File: src/rtl/key_scan_ctrl.sv
`timescale 1ns/1ps
// key_scan_ctrl -- row-scanned key matrix controller with frame debounce.
//
// Drives one matrix row low at a time, samples the (synchronized, inverted)
// columns after SETTLE_CYC cycles, and assembles a whole-matrix frame. A frame
// is accepted once DEB_SCANS identical consecutive frames have been seen; the
// accepted differences against key_state are then reported one key per
// event in ascending index order on a valid/ready interface.
//
// Optional feature: define KEY_SCAN_GHOST_EN to reject ghost frames (two rows
// sharing two or more pressed columns) and report them on ghost_o.
//
// Ports:
//   clk        system clock
//   rst_n      synchronous active-low reset
//   row_o      row drive, active-low, one row low while scanning
//   col_i      column sense, active-low, asynchronous
//   key_state  debounced level per key (1 = pressed), index row*COLS+col
//   ev_valid   event pending
//   ev_ready   consumer accepts the event
//   ev_key     index of the changed key
//   ev_press   1 = press, 0 = release
//   ghost_o    last COMPARE rejected a ghost frame
module key_scan_ctrl #(
  parameter int ROWS       = 4,
  parameter int COLS       = 4,
  parameter int SETTLE_CYC = 1000,
  parameter int DEB_SCANS  = 50
) (
  input  logic                 clk,
  input  logic                 rst_n,
  output logic [ROWS-1:0]      row_o,
  input  logic [COLS-1:0]      col_i,
  output logic [ROWS*COLS-1:0] key_state,
  output logic                 ev_valid,
  input  logic                 ev_ready,
  output logic [5:0]           ev_key,
  output logic                 ev_press,
  output logic                 ghost_o
);
  localparam int NK = ROWS * COLS;
  localparam int SW = $clog2(SETTLE_CYC);
  localparam int RW = (ROWS > 1) ? $clog2(ROWS) : 1;
  localparam int IW = (NK > 1) ? $clog2(NK) : 1;
  localparam int CW = $clog2(DEB_SCANS);

  localparam logic [SW-1:0] SETTLE_LAST = SW'(SETTLE_CYC - 1);
  localparam logic [RW-1:0] ROW_LAST    = RW'(ROWS - 1);
  localparam logic [IW-1:0] IDX_LAST    = IW'(NK - 1);
  localparam logic [CW-1:0] STB_MAX     = CW'(DEB_SCANS - 1);
  // stable_cnt+1 >= DEB_SCANS-1 rewritten on the pre-increment value
  localparam logic [CW-1:0] STB_EMIT    = CW'(DEB_SCANS - 2);

  typedef enum logic [1:0] {S_DRIVE, S_COMPARE, S_EMIT} state_t;

  state_t          r_state, w_nstate;
  logic            r_started;
  logic [COLS-1:0] r_sync1, r_sync2;
  logic [SW-1:0]   r_cnt;
  logic [RW-1:0]   r_row;
  logic [NK-1:0]   r_raw, r_prev;
  logic [CW-1:0]   r_stable;
  logic [IW-1:0]   r_idx;

  logic [COLS-1:0] w_cols;
  logic            w_same, w_pend, w_diff, w_slot_free, w_step, w_ghost;

  assign w_cols      = ~r_sync2;
  assign w_same      = (r_raw == r_prev);
  assign w_pend      = (r_prev != key_state);
  assign w_diff      = r_prev[r_idx] ^ key_state[r_idx];
  assign w_slot_free = !ev_valid || ev_ready;

  // r_started keeps the rows released during reset; the first cycle after
  // reset is then the first of SETTLE_CYC drive cycles for row 0.
  assign row_o = (r_started && r_state == S_DRIVE) ? ~(ROWS'(1) << r_row) : '1;

`ifdef KEY_SCAN_GHOST_EN
  logic r_ghost;

  always_comb begin : ghost_chk
    logic [COLS-1:0] both;
    w_ghost = 1'b0;
    both    = '0;
    for (int a = 0; a < ROWS; a++) begin
      for (int b = a + 1; b < ROWS; b++) begin
        both = r_raw[a*COLS +: COLS] & r_raw[b*COLS +: COLS];
        // clearing the lowest set bit leaves something => two or more shared
        if ((both & (both - COLS'(1))) != '0) w_ghost = 1'b1;
      end
    end
  end

  always_ff @(posedge clk) begin
    if (!rst_n)                   r_ghost <= 1'b0;
    else if (r_state == S_COMPARE) r_ghost <= w_ghost;
  end

  assign ghost_o = r_ghost;
`else
  assign w_ghost = 1'b0;
  assign ghost_o = 1'b0;
`endif

  always_ff @(posedge clk) begin
    if (!rst_n) r_state <= S_DRIVE;
    else        r_state <= w_nstate;
  end

  always_comb begin
    w_nstate = r_state;
    w_step   = 1'b0;
    case (r_state)
      S_DRIVE:
        if (r_started && r_cnt == SETTLE_LAST && r_row == ROW_LAST) w_nstate = S_COMPARE;
      S_COMPARE:
        w_nstate = (!w_ghost && w_same && r_stable >= STB_EMIT && w_pend) ? S_EMIT : S_DRIVE;
      S_EMIT:
        // unchanged keys are skipped even when the slot is busy, so the walk
        // is already parked on the next changed key when the consumer frees it
        if (!w_diff || w_slot_free) begin
          w_step = 1'b1;
          if (r_idx == IDX_LAST) w_nstate = S_DRIVE;
        end
      default: w_nstate = S_DRIVE;
    endcase
  end

  always_ff @(posedge clk) begin
    if (!rst_n) begin
      r_started <= 1'b0;
      r_sync1   <= '1;
      r_sync2   <= '1;
      r_cnt     <= '0;
      r_row     <= '0;
      r_raw     <= '0;
      r_prev    <= '0;
      r_stable  <= '0;
      r_idx     <= '0;
      key_state <= '0;
      ev_valid  <= 1'b0;
      ev_key    <= '0;
      ev_press  <= 1'b0;
    end else begin
      r_started <= 1'b1;
      r_sync1   <= col_i;
      r_sync2   <= r_sync1;
      if (ev_valid && ev_ready) ev_valid <= 1'b0;
      case (r_state)
        S_DRIVE: if (r_started) begin
          if (r_cnt == SETTLE_LAST) begin
            r_cnt <= '0;
            for (int i = 0; i < ROWS; i++)
              if (r_row == i[RW-1:0]) r_raw[i*COLS +: COLS] <= w_cols;
            r_row <= (r_row == ROW_LAST) ? '0 : r_row + 1'b1;
          end else begin
            r_cnt <= r_cnt + 1'b1;
          end
        end
        S_COMPARE: if (!w_ghost) begin
          if (!w_same) begin
            r_prev   <= r_raw;
            r_stable <= '0;
          end else if (r_stable != STB_MAX) begin
            r_stable <= r_stable + 1'b1;
          end
        end
        S_EMIT: if (w_step) begin
          r_idx <= (r_idx == IDX_LAST) ? '0 : r_idx + 1'b1;
          if (w_diff) begin
            ev_valid         <= 1'b1;
            ev_key           <= 6'(r_idx);
            ev_press         <= r_prev[r_idx];
            key_state[r_idx] <= r_prev[r_idx];
          end
        end
        default: ;
      endcase
    end
  end

endmodule

File: config.mk
export PLATFORM = ihp-sg13g2
export DESIGN_NAME = key_scan_ctrl
export DESIGN_NICKNAME = d
export VERILOG_FILES = /design/src/rtl/key_scan_ctrl.sv
export SDC_FILE = /design/constraint.sdc
export NUM_CORES = 1
export LEC_CHECK = 0
export BUFFER_PORTS_ARGS = -buffer_cell sg13g2_buf_2
export CORE_UTILIZATION = 25
export CTS_CLUSTER_DIAMETER = 40
export DETAILED_ROUTE_END_ITERATION = 10
export PLACE_DENSITY = 0.49
export SYNTH_ARGS = -nofsm -noshare
export SYNTH_HDL_FRONTEND = slang
export SYNTH_SLANG_ARGS = --single-unit
File: constraint.sdc
create_clock -name clk -period 1.4 [get_ports clk]
set_input_delay 0.21 -clock clk [delete_from_list [all_inputs] [get_ports clk]]
set_output_delay 0.21 -clock clk [all_outputs]
set_load 0.05 [all_outputs]
# ---- Yosys cells after proc, flatten, opt, wreduce, memory -nomap -nowiden
# Index checks and enable logic that the tools add are counted.
# W data, S select, Z words.
dict set report op_classes {
  bitwise 4
  order_cmp 3
  shifts 1
  muxes 25
  eq_ne 14
  n_reduce_logical 24
  n_addsub 4
}
# operator count
set op_table {}
lappend op_table {{$bwmux W16} 1}
lappend op_table {{$eq A16 B16 Y1} 1}
lappend op_table {{$ne A16 B16 Y1} 1}
lappend op_table {{$reduce_and A4 Y1} 4}
lappend op_table {{$mux W6} 2}
lappend op_table {{$add A10 B1 Y10 const B} 1}
lappend op_table {{$eq A10 B10 Y1 const B} 1}
lappend op_table {{$mux W1} 10}
lappend op_table {{$mux W10} 1}
lappend op_table {{$mux W2} 5}
lappend op_table {{$reduce_and A3 Y1} 3}
lappend op_table {{$bmux W1 S4} 2}
lappend op_table {{$mux W4} 2}
lappend op_table {{$not A4 Y4} 2}
lappend op_table {{$reduce_and A2 Y1} 4}
lappend op_table {{$logic_and A1 B1 Y1} 7}
lappend op_table {{$add A6 B1 Y6 const B} 1}
lappend op_table {{$eq A2 B2 Y1 const B} 3}
lappend op_table {{$ge A6 B6 Y1 const B} 1}
lappend op_table {{$ne A6 B6 Y1 const B} 1}
lappend op_table {{$pmux W2 S3} 1}
lappend op_table {{$lt A4 B5 Y1 const B} 1}
lappend op_table {{$add A4 B1 Y4 const B} 1}
lappend op_table {{$demux W1 S4} 1}
lappend op_table {{other kinds (12)} 18}
dict set report word_totals {
  ff_bits 87
  word_cells 92
  output_inout_bits 29
  in_bits 7
}

# ---- Longest topological paths before layout
# Gate-level depths: netlist of the first run.
dict set report logic_depth {
  word_depth 9
  ltp_mapped 9
  ltp_nobuf 6
}

# ---- Worst setup path before layout of the first run
# No wires, ideal clock.
dict set report synth_timing {
  path_kind {reg-to-reg}
  from {register r_idx[1]}
  to {register key_state[12]}
  synth_period_minus_slack_ns 1.454
  arrival_time_ns 1.332
  n_path_buf 2
  stages_incl_launch_ff 9
  required_time_ns 1.278
  setup_ns 0.122
  path_slack_ns -0.054
  cell_sequence {dfrbpq_1 -> buf_16 -> buf_16 -> mux4_1 -> mux2_2 -> xor2_1 -> nand4_1 -> nor3_2 -> mux2_1}
}
dict set report synth_via {
  elab_chain_len 8
  elab_cells_between_ends 16
  classes_between {order compare (2); mux (9); bitwise (1); reduce/logical (4)}
}
# element line_no
set synth_rtl {}
lappend synth_rtl {{start, declared} 63} ;# logic [IW-1:0] r_idx;
lappend synth_rtl {{start signal, assigned} 169} ;# r_idx <= (r_idx == IDX_LAST) ? '0 : r_idx + 1'b1;
lappend synth_rtl {{$bmux W1 S4, on equally long branches} {71, 174}}
lappend synth_rtl {{$mux W1, on equally long branches} {71, 174}}
lappend synth_rtl {{$xor A1 B1 Y1} 71} ;# assign w_diff = r_prev[r_idx] ^ key_state[r_idx];
lappend synth_rtl {{$logic_not A1 Y1} 121} ;# if (!w_diff || w_slot_free) begin
lappend synth_rtl {{$logic_or A1 B1 Y1} 121}
lappend synth_rtl {{$mux W1} 121}
lappend synth_rtl {{$mux W1} 113} ;# case (r_state)
lappend synth_rtl {{$reduce_and A3 Y1 (no line)} --}
lappend synth_rtl {{end signal, assigned by index} 174} ;# key_state[r_idx] <= r_prev[r_idx];
lappend synth_rtl {{end, declared} 34} ;# output logic [ROWS*COLS-1:0] key_state,
# Parallel ways exist; a longest one is shown, timed or not. The select of a mux whose other input is x is not followed.
# A chain may end at the register's enable or synchronous reset.

# ---- Final worst setup path of the first run
# Ends and elaborated chain as after synthesis.

==> results of run 1 <==
==> placed cells by master, fill, tap and decap left out, types with 7 or more instances in the layout <==
| master | Yosys | layout |
|---|---|---|
| dfrbpq_1 | 87 | 72 |
| buf_2 | 3 | 43 |
| o21ai_1 | 12 | 12 |
| nand4_1 | 12 | 12 |
| buf_1 | 20 | 93 |
| buf_16 | 2 | 18 |
| mux2_1 | 38 | 38 |
| nor3_1 | 20 | 17 |
| mux4_1 | 8 | 8 |
| inv_1 | 8 | 17 |
| buf_8 | 5 | 8 |
| nor2_1 | 45 | 39 |
| a21oi_1 | 11 | 7 |
| nand2_1 | 21 | 15 |
| nand2_2 | 2 | 8 |
| and2_1 | 49 | 49 |
| xor2_1 | 22 | 22 |
| nand2b_1 | 18 | 18 |
| xnor2_1 | 23 | 23 |
| tiehi | 1 | 87 |
| nor2b_1 | 23 | 22 |
| dfrbpq_2 | 0 | 15 |
==> power groups by stage <==
| stage | clock (mW) | combinational (mW) | sequential, mW |
|---|---|---|---|
| 6_report | 2.62 | 0.104 | 3.37 |
| 4_1_cts | 2.68 | 0.0996 | 3.37 |
| 5_1_grt | 2.77 | 0.119 | 3.37 |
| 3_5_place_dp | 0 | 0.0992 | 3.40 |
| 3_3_place_gp | 0 | 0.0991 | 3.40 |
| 2_1_floorplan | 0 | 0.0719 | 3.40 |
==> registers in the layout (all words and copies together), names as in the netlist <==
register / count
r_idx: 4
r_state: 2
r_row: 2
ev_press: 1
r_cnt: 10
ev_valid: 1
r_started: 1
r_raw: 16
ev_key: 4
r_stable: 6
r_sync2: 4
r_sync1: 4
key_state: 16
r_prev: 16
==> per-stage QoR <==
step	setup TNS, ps	total power, mW	util (%)
CTS	-787	6.14	32.0
global route	-2950	6.26	32.6
detailed placement	-1200	3.50	29.3
global placement	-1420	3.50	29.3
finish	-852	6.09	32.6
floorplan	-37.0	3.47	-
==> area by class of cell <==
cell class	count	area, um^2	area share, %
Clock inverter	9	49.0	0.435
Multi-Input combinational cell	341	4110	36.5
Sequential cell	87	4290	38.0
Clock buffer	23	793	7.03
Timing Repair Buffer	142	1320	11.7
Tie cell	90	653	5.79
Inverter	10	58.1	0.515
==> how the worst max path moves through the flow <==
stage / depth (start not counted) / start / slack, ps / to
2_1_floorplan: 8 / r_idx[1]$_SDFFE_PN0P_ / -30 / key_state[12]$_SDFFE_PN0P_
3_3_place_gp: 9 / r_raw[8]$_SDFFE_PN0P_ / -70 / r_stable[3]$_SDFFE_PN0P_
3_5_place_dp: 9 / r_raw[1]$_SDFFE_PN0P_ / -80 / r_stable[3]$_SDFFE_PN0P_
4_1_cts: 8 / r_idx[1]$_SDFFE_PN0P_ / -60 / key_state[12]$_SDFFE_PN0P_
5_1_grt: 8 / r_idx[1]$_SDFFE_PN0P_ / -140 / key_state[4]$_SDFFE_PN0P_
6_report: 8 / r_idx[1]$_SDFFE_PN0P_ / -70 / key_state[12]$_SDFFE_PN0P_
==> timing repair <==
action / CTS / global route
hold endpoints to repair: 0 / 0
hold buffers: 0 / 0
endpoints found under the setup margin: 45 / 64
gates resized for setup: 19 / 22
setup buffers: 2 / 11
pin swaps: 12 / 19
==> per-layer routing <==
layer   vias to the layer above  global-route usage (%)  wire, um
Metal5                        -                       0         0
Metal1                     2034                       -         -
Metal4                        0                       0       194
Metal2                     1597                    11.2      9340
Metal3                       45                    7.71      7250
==> kinds of logic (layout without fill, tap and decap cells) <==
group           Yosys count  after routing
flops                    87             87
xor+xnor                 45             45
buf+inv                  44            184
other cells               2             90
simple gates            217            217
mux                      52             52
compound gates           27             27
==> critical path, cell delays in order, from the launching register on <==
cell and delay (ps):
dfrbpq_2 210, buf_8 90, mux4_1 220, mux2_2 150
xor2_1 180, nand4_1 140, buf_2 130, nor3_2 80
mux2_1 170
==> metrics.md, run 1 <==
| Metric | Value |
|---|---|
| Status | finished, violations left |
| Max-fanout violation count | 1 |
| DP Wirelength | between 10,000 and 15,000 um |
| Max-cap violations | 0 |
| Slew Viols, Final | 0 |
| Antenna diodes | 0 |
| Clock Tree Buf Depth | 2 |
| Setup crit start kind | register |
| Fin. Hold Viols | 0 |
| Wirelength per Cell | 23.9 um |
| Layout area overhead | 28.7% |
| H-tree Lvls | 4 |
| Post-route insts no fill | 702 |
| Largest family of logic cells by synthesized area | simple AND/OR/NAND/NOR gates |
| First-pass GRT wire length | 26,100 um |
| Synth Warn # | 1 |
| Gpl congestion | 0.461 |
| Die X | 222 um |
| Main flop type after synthesis | dfrbpq_1 |
| Max-slew headroom | 88.4% |
| # setup viols final | 23 |
| Xor and xnor area share after synthesis | 7.46% |
| Clock skew | 5.90 ps |
| Setup CP Type | reg2reg |
| Mapped Area | 8760 um^2 |
| Initial antenna violation count | 0 |
| 1st-pass router iterations | 4 |
| Internal | 5.17 mW |
| Inst Count DP | 657 |
| Psw | 0.922 mW |
| Fmax | between 0.6 and 0.7 GHz |
| Most common cell in the netlist | dfrbpq_1 |
| Ranking of synthesized cells by area | dfrbpq_1 49%, mux2_1 7.9%, and2_1 5.1%, xnor2_1 3.8%, nor2_1 3.7% |
| R2R depth | 8 |
| Vias per cell | 5.24 |
| Worst R2R End | key_state[12]$_SDFFE_PN0P_ |
| # rows | 49 |
| Die area | 49,400 um^2 |
| Pleak | between 1500 and 2000 nW |
| Worst r2r src | r_idx[1]$_SDFFE_PN0P_ |
| Mux contribution to synthesized area | 12.7% |
| Pwr Density | 540 nW/um^2 |
| CTS buffer count | 17 |
| Synthesized instance count | 474 |
| Share of power burned in registers | 55.3% |
| Reg clk slew, reported paths | 30 ps |
| Simple-gate area share of the yosys netlist | 22.3% |
| Clock power share | 43.0% |
| Synthesis-stage register bit count | a little under 90 |
| Critical path required time | 1580 ps |
| Iter 0 DRT Violations | approximately 150 |
| Tapcell Cnt | 0 |
| Critical Path Sink Type | register |
| Seq/Total Area, Yosys | 48.7% |
| CP Max Fanout | 4 |
| Hold/Removal Path Class | in2reg |
| Total GRT Usage | 4.65% |
| Vias in the first global route | roughly 3,900 |
| Worst slew pin tran | 292 ps |
| Worst Setup Slack, final | -67.8 ps |
| Violated checks | fanout limit, setup timing |
| CP Data Arrival Time | roughly 1700 ps |
| DIE HEIGHT | 222 um |
| Worst-Skew Late Latency | 300 ps |
| Root Buffer | buf_8 |
| Top cells by count, synth | 87 x dfrbpq_1, 49 x and2_1, 45 x nor2_1, 38 x mux2_1 |
| Dpl cell area | 10,100 um^2 |
| Setup repair after global routing missed its margin | yes |
| # nets final | 696 |
| Sw Ratio | between 15 and 20% |
| Final ANT Viol Nets | 0 |
| CTS tree | built |
| Core Region | 34,600 um^2 |
| I/O pins | 36 |
| Period utilization | 105% |
| Area leader, netlist | dfrbpq_1 |
| Initial Util | 25.3% |
| Largest net degree at the start of global routing | 17 |
| Crit path time final | 1470 ps |
| Post-Route WL | 16,800 um |
| DRC | 0 |
| Clock sinks | 87 |
| Setup slack, reg-to-reg | -70 ps |
| Hold-critical path depth | 2 |
| Dpl ws | -75.9 ps |
| Hold wc startpoint | col_i[0] |
| Hold_ws | ~69 ps |
| VDD IR max | 0.0104 V |
| Post-synth top area share | 48.7% |
| Complex-gate fraction of the synthesized area | 2.98% |
| Logic pwr share | 1.7% |
| Via count | 3,676 |
| Design area | 11,300 um^2 |
| Gr ovfl total | 0 |
| Synth unique cells | 39 |
| Syn Area/Cell | between 15 and 20 um^2 |
| WHS Endpoint | r_sync1[0]$_SDFF_PN1_ |
| Port buffer count | 32 |
| Share of layout cells above drive strength 1 | 17.9% |
| Fill cells | between 2,000 and 2,500 |
No activity file was read; power rests on OpenSTA's default activity.
==> run 2, diff against run 1 <==
==> constraint.sdc (replaced) <==
create_clock -name clk -period 1.2 [get_ports clk]
set_input_delay 0.18 -clock clk [delete_from_list [all_inputs] [get_ports clk]]
set_output_delay 0.18 -clock clk [all_outputs]
set_load 0.05 [all_outputs]
==> run 2 against run 1 <==
Compared with the run above:
- the flow still finishes with violations (fanout limit, setup timing)
- largest cell class unchanged
- combinational power is 34% higher
- non-clock buffer count is 37 higher
- global-route usage up 0.21 points
- maximum frequency decreased by 2.0%
- total power grew 17%
- via count up 3.0%
==> metrics.md, run 2 (synthesis gave the netlist of run 1 again) <==
| Metric | Value |
|---|---|
| Final Power | 7.11 mW |
| Hold buffer count at cts | 0 |
| Most frequent cells in the layout | 109 x buf_1, 87 x tiehi, 64 x dfrbpq_1, 49 x and2_1, 49 x buf_2 |
| Initial antenna violation count | 0 |
| Die X | 222 um |
| DP Wirelength | 13,500 um |
| CTS buffer count | 17 |
| Gr ovfl total | 0 |
| Antenna diodes | 0 |
| Setup CP Type | reg2reg |
| H-tree Lvls | 4 |
| Crit path time final | approximately 1500 ps |
| Slew Viols, Final | 0 |
| Final Util | 34.5% |
| Max-slew headroom | 86.9% |
| Hold_ws | 47.9 ps |
| # setup viols final | 64 |
| Post-Route WL | 17,400 um |
| Fill cells | 2,239 |
| Top Registers | key_state: 16 flops, r_prev: 16 flops, r_raw: 16 flops |
| Share of layout cells above drive strength 1 | between 20% and 30% |
| DRC | 0 |
| Core Region | 34,600 um^2 |
| Setup slack, reg-to-reg | -300 ps |
| Worst-Skew Late Latency | about 300 ps |
| # rows | 49 |
| Critical path required time | 1380 ps |
| Period utilization | 125% |
| # nets final | 733 |
| Largest net degree at the start of global routing | 17 |
| CP Max Fanout | 5 |
| Worst slew pin tran | 329 ps |
| Reg clk slew, reported paths | 30 ps |
| Total GRT Usage | 4.86% |
| Final ANT Viol Nets | 0 |
| DIE HEIGHT | 222 um |
| First-pass GRT wire length | about 27,000 um |
| Post-route insts no fill | 738 |
| Pleak | approximately 1500 nW |
| Critical Path Sink Type | register |
| Max-fanout violation count | 1 |
| Violated checks | fanout limit, setup timing |
| Clock skew | 7.82 ps |
| Tapcell Cnt | 0 |
| Inst Count DP | between 600 and 700 |
| Fmax | roughly 0.67 GHz |
| Clock Tree Buf Depth | 2 |
| Port buffer count | 32 |
| Setup repair after global routing missed its margin | yes |
| Gpl congestion | 0.472 |
| I/O pins | 36 |
| Wirelength per Cell | 23.5 um |
| Setup crit start kind | register |
| Initial Util | 25.3% |
| Via count | around 3,800 |
| Vias per cell | 5.13 |
| Dpl cell area | 10,500 um^2 |
| CTS tree | built |
| 1st-pass router iterations | 4 |
| Die area | 49,400 um^2 |
| VDD IR max | 0.0109 V |
| Status | finished, violations left |
| Root Buffer | buf_8 |
| Layout area overhead | 36.4% |
| Fin. Hold Viols | 0 |
| Commonest non-fill, non-tap cell in the layout | buf_1 |
| Vias in the first global route | 4,011 |
| Max-cap violations | 0 |
| Iter 0 DRT Violations | about 150 |
| Clock sinks | 87 |
| Pwr Density | 595 nW/um^2 |
| Hold/Removal Path Class | in2reg |
| Design area | 11,900 um^2 |
| CP Data Arrival Time | 1680 ps |
| Worst Setup Slack, final | -298 ps |
==> run 2: power by group <==
part           switching, mW  internal (mW)  total, mW
clock                  0.973           2.06       3.04
combinational         0.0991         0.0397      0.139
sequential           0.00530           3.93       3.93
==> run 2: final cells by class <==
class,count,area (um^2),share of cell area (%)
clock inverters,9,49.0,0.410
repair buffers,179,1810,15.2
flip-flops and latches,87,4300,36.0
tie cells,90,653,5.47
inverters,10,58.1,0.486
clock buffers,22,786,6.58
multi-input cells,341,4290,35.9
==> run 2: per-stage QoR <==
stage	TNS, ps	setup slack [ps]
after floorplan	-3680	-224
after global placement	-11030	-258
after detailed placement	-12480	-288
after CTS	-9550	-303
after global routing	-15970	-367
final	-9930	-298
==> run 2: worst paths after layout <==
kind                                             from                   endpoint  cells past startpoint
worst max-delay path            r_idx[1]$_SDFFE_PN0P_  key_state[0]$_SDFFE_PN0P_                      8
worst min-delay path                         col_i[3]      r_sync1[3]$_SDFF_PN1_                      2
worst max register to register  r_idx[1]$_SDFFE_PN0P_  key_state[0]$_SDFFE_PN0P_                      8
worst min register to register  r_sync1[3]$_SDFF_PN1_      r_sync2[3]$_SDFF_PN1_                      1
==> run 2: critical path, cell delays in order (launching register included) <==
cell and delay [ps]:
dfrbpq_2 210, buf_8 100, mux4_1 230, mux2_2 150, xor2_1 150, buf_1 110
and4_2 210, nand2_2 80, mux2_1 140
==> run 2: layer usage <==
metal / track usage [%] / share of wire [%] / wire length, um / vias up
Metal5: 0 / 0 / 0 / -
Metal3: 7.74 / 42 / 7380 / 40
Metal2: 12.1 / 56 / 9770 / 1643
Metal1: - / - / - / 2104
Metal4: 0 / 1.2 / 208 / 0
==> run 2: what timing repair did <==
item	in CTS	in global routing
setup buffers	13	6
setup endpoints to repair	69	78
resized for setup	49	44
pin swaps	38	25
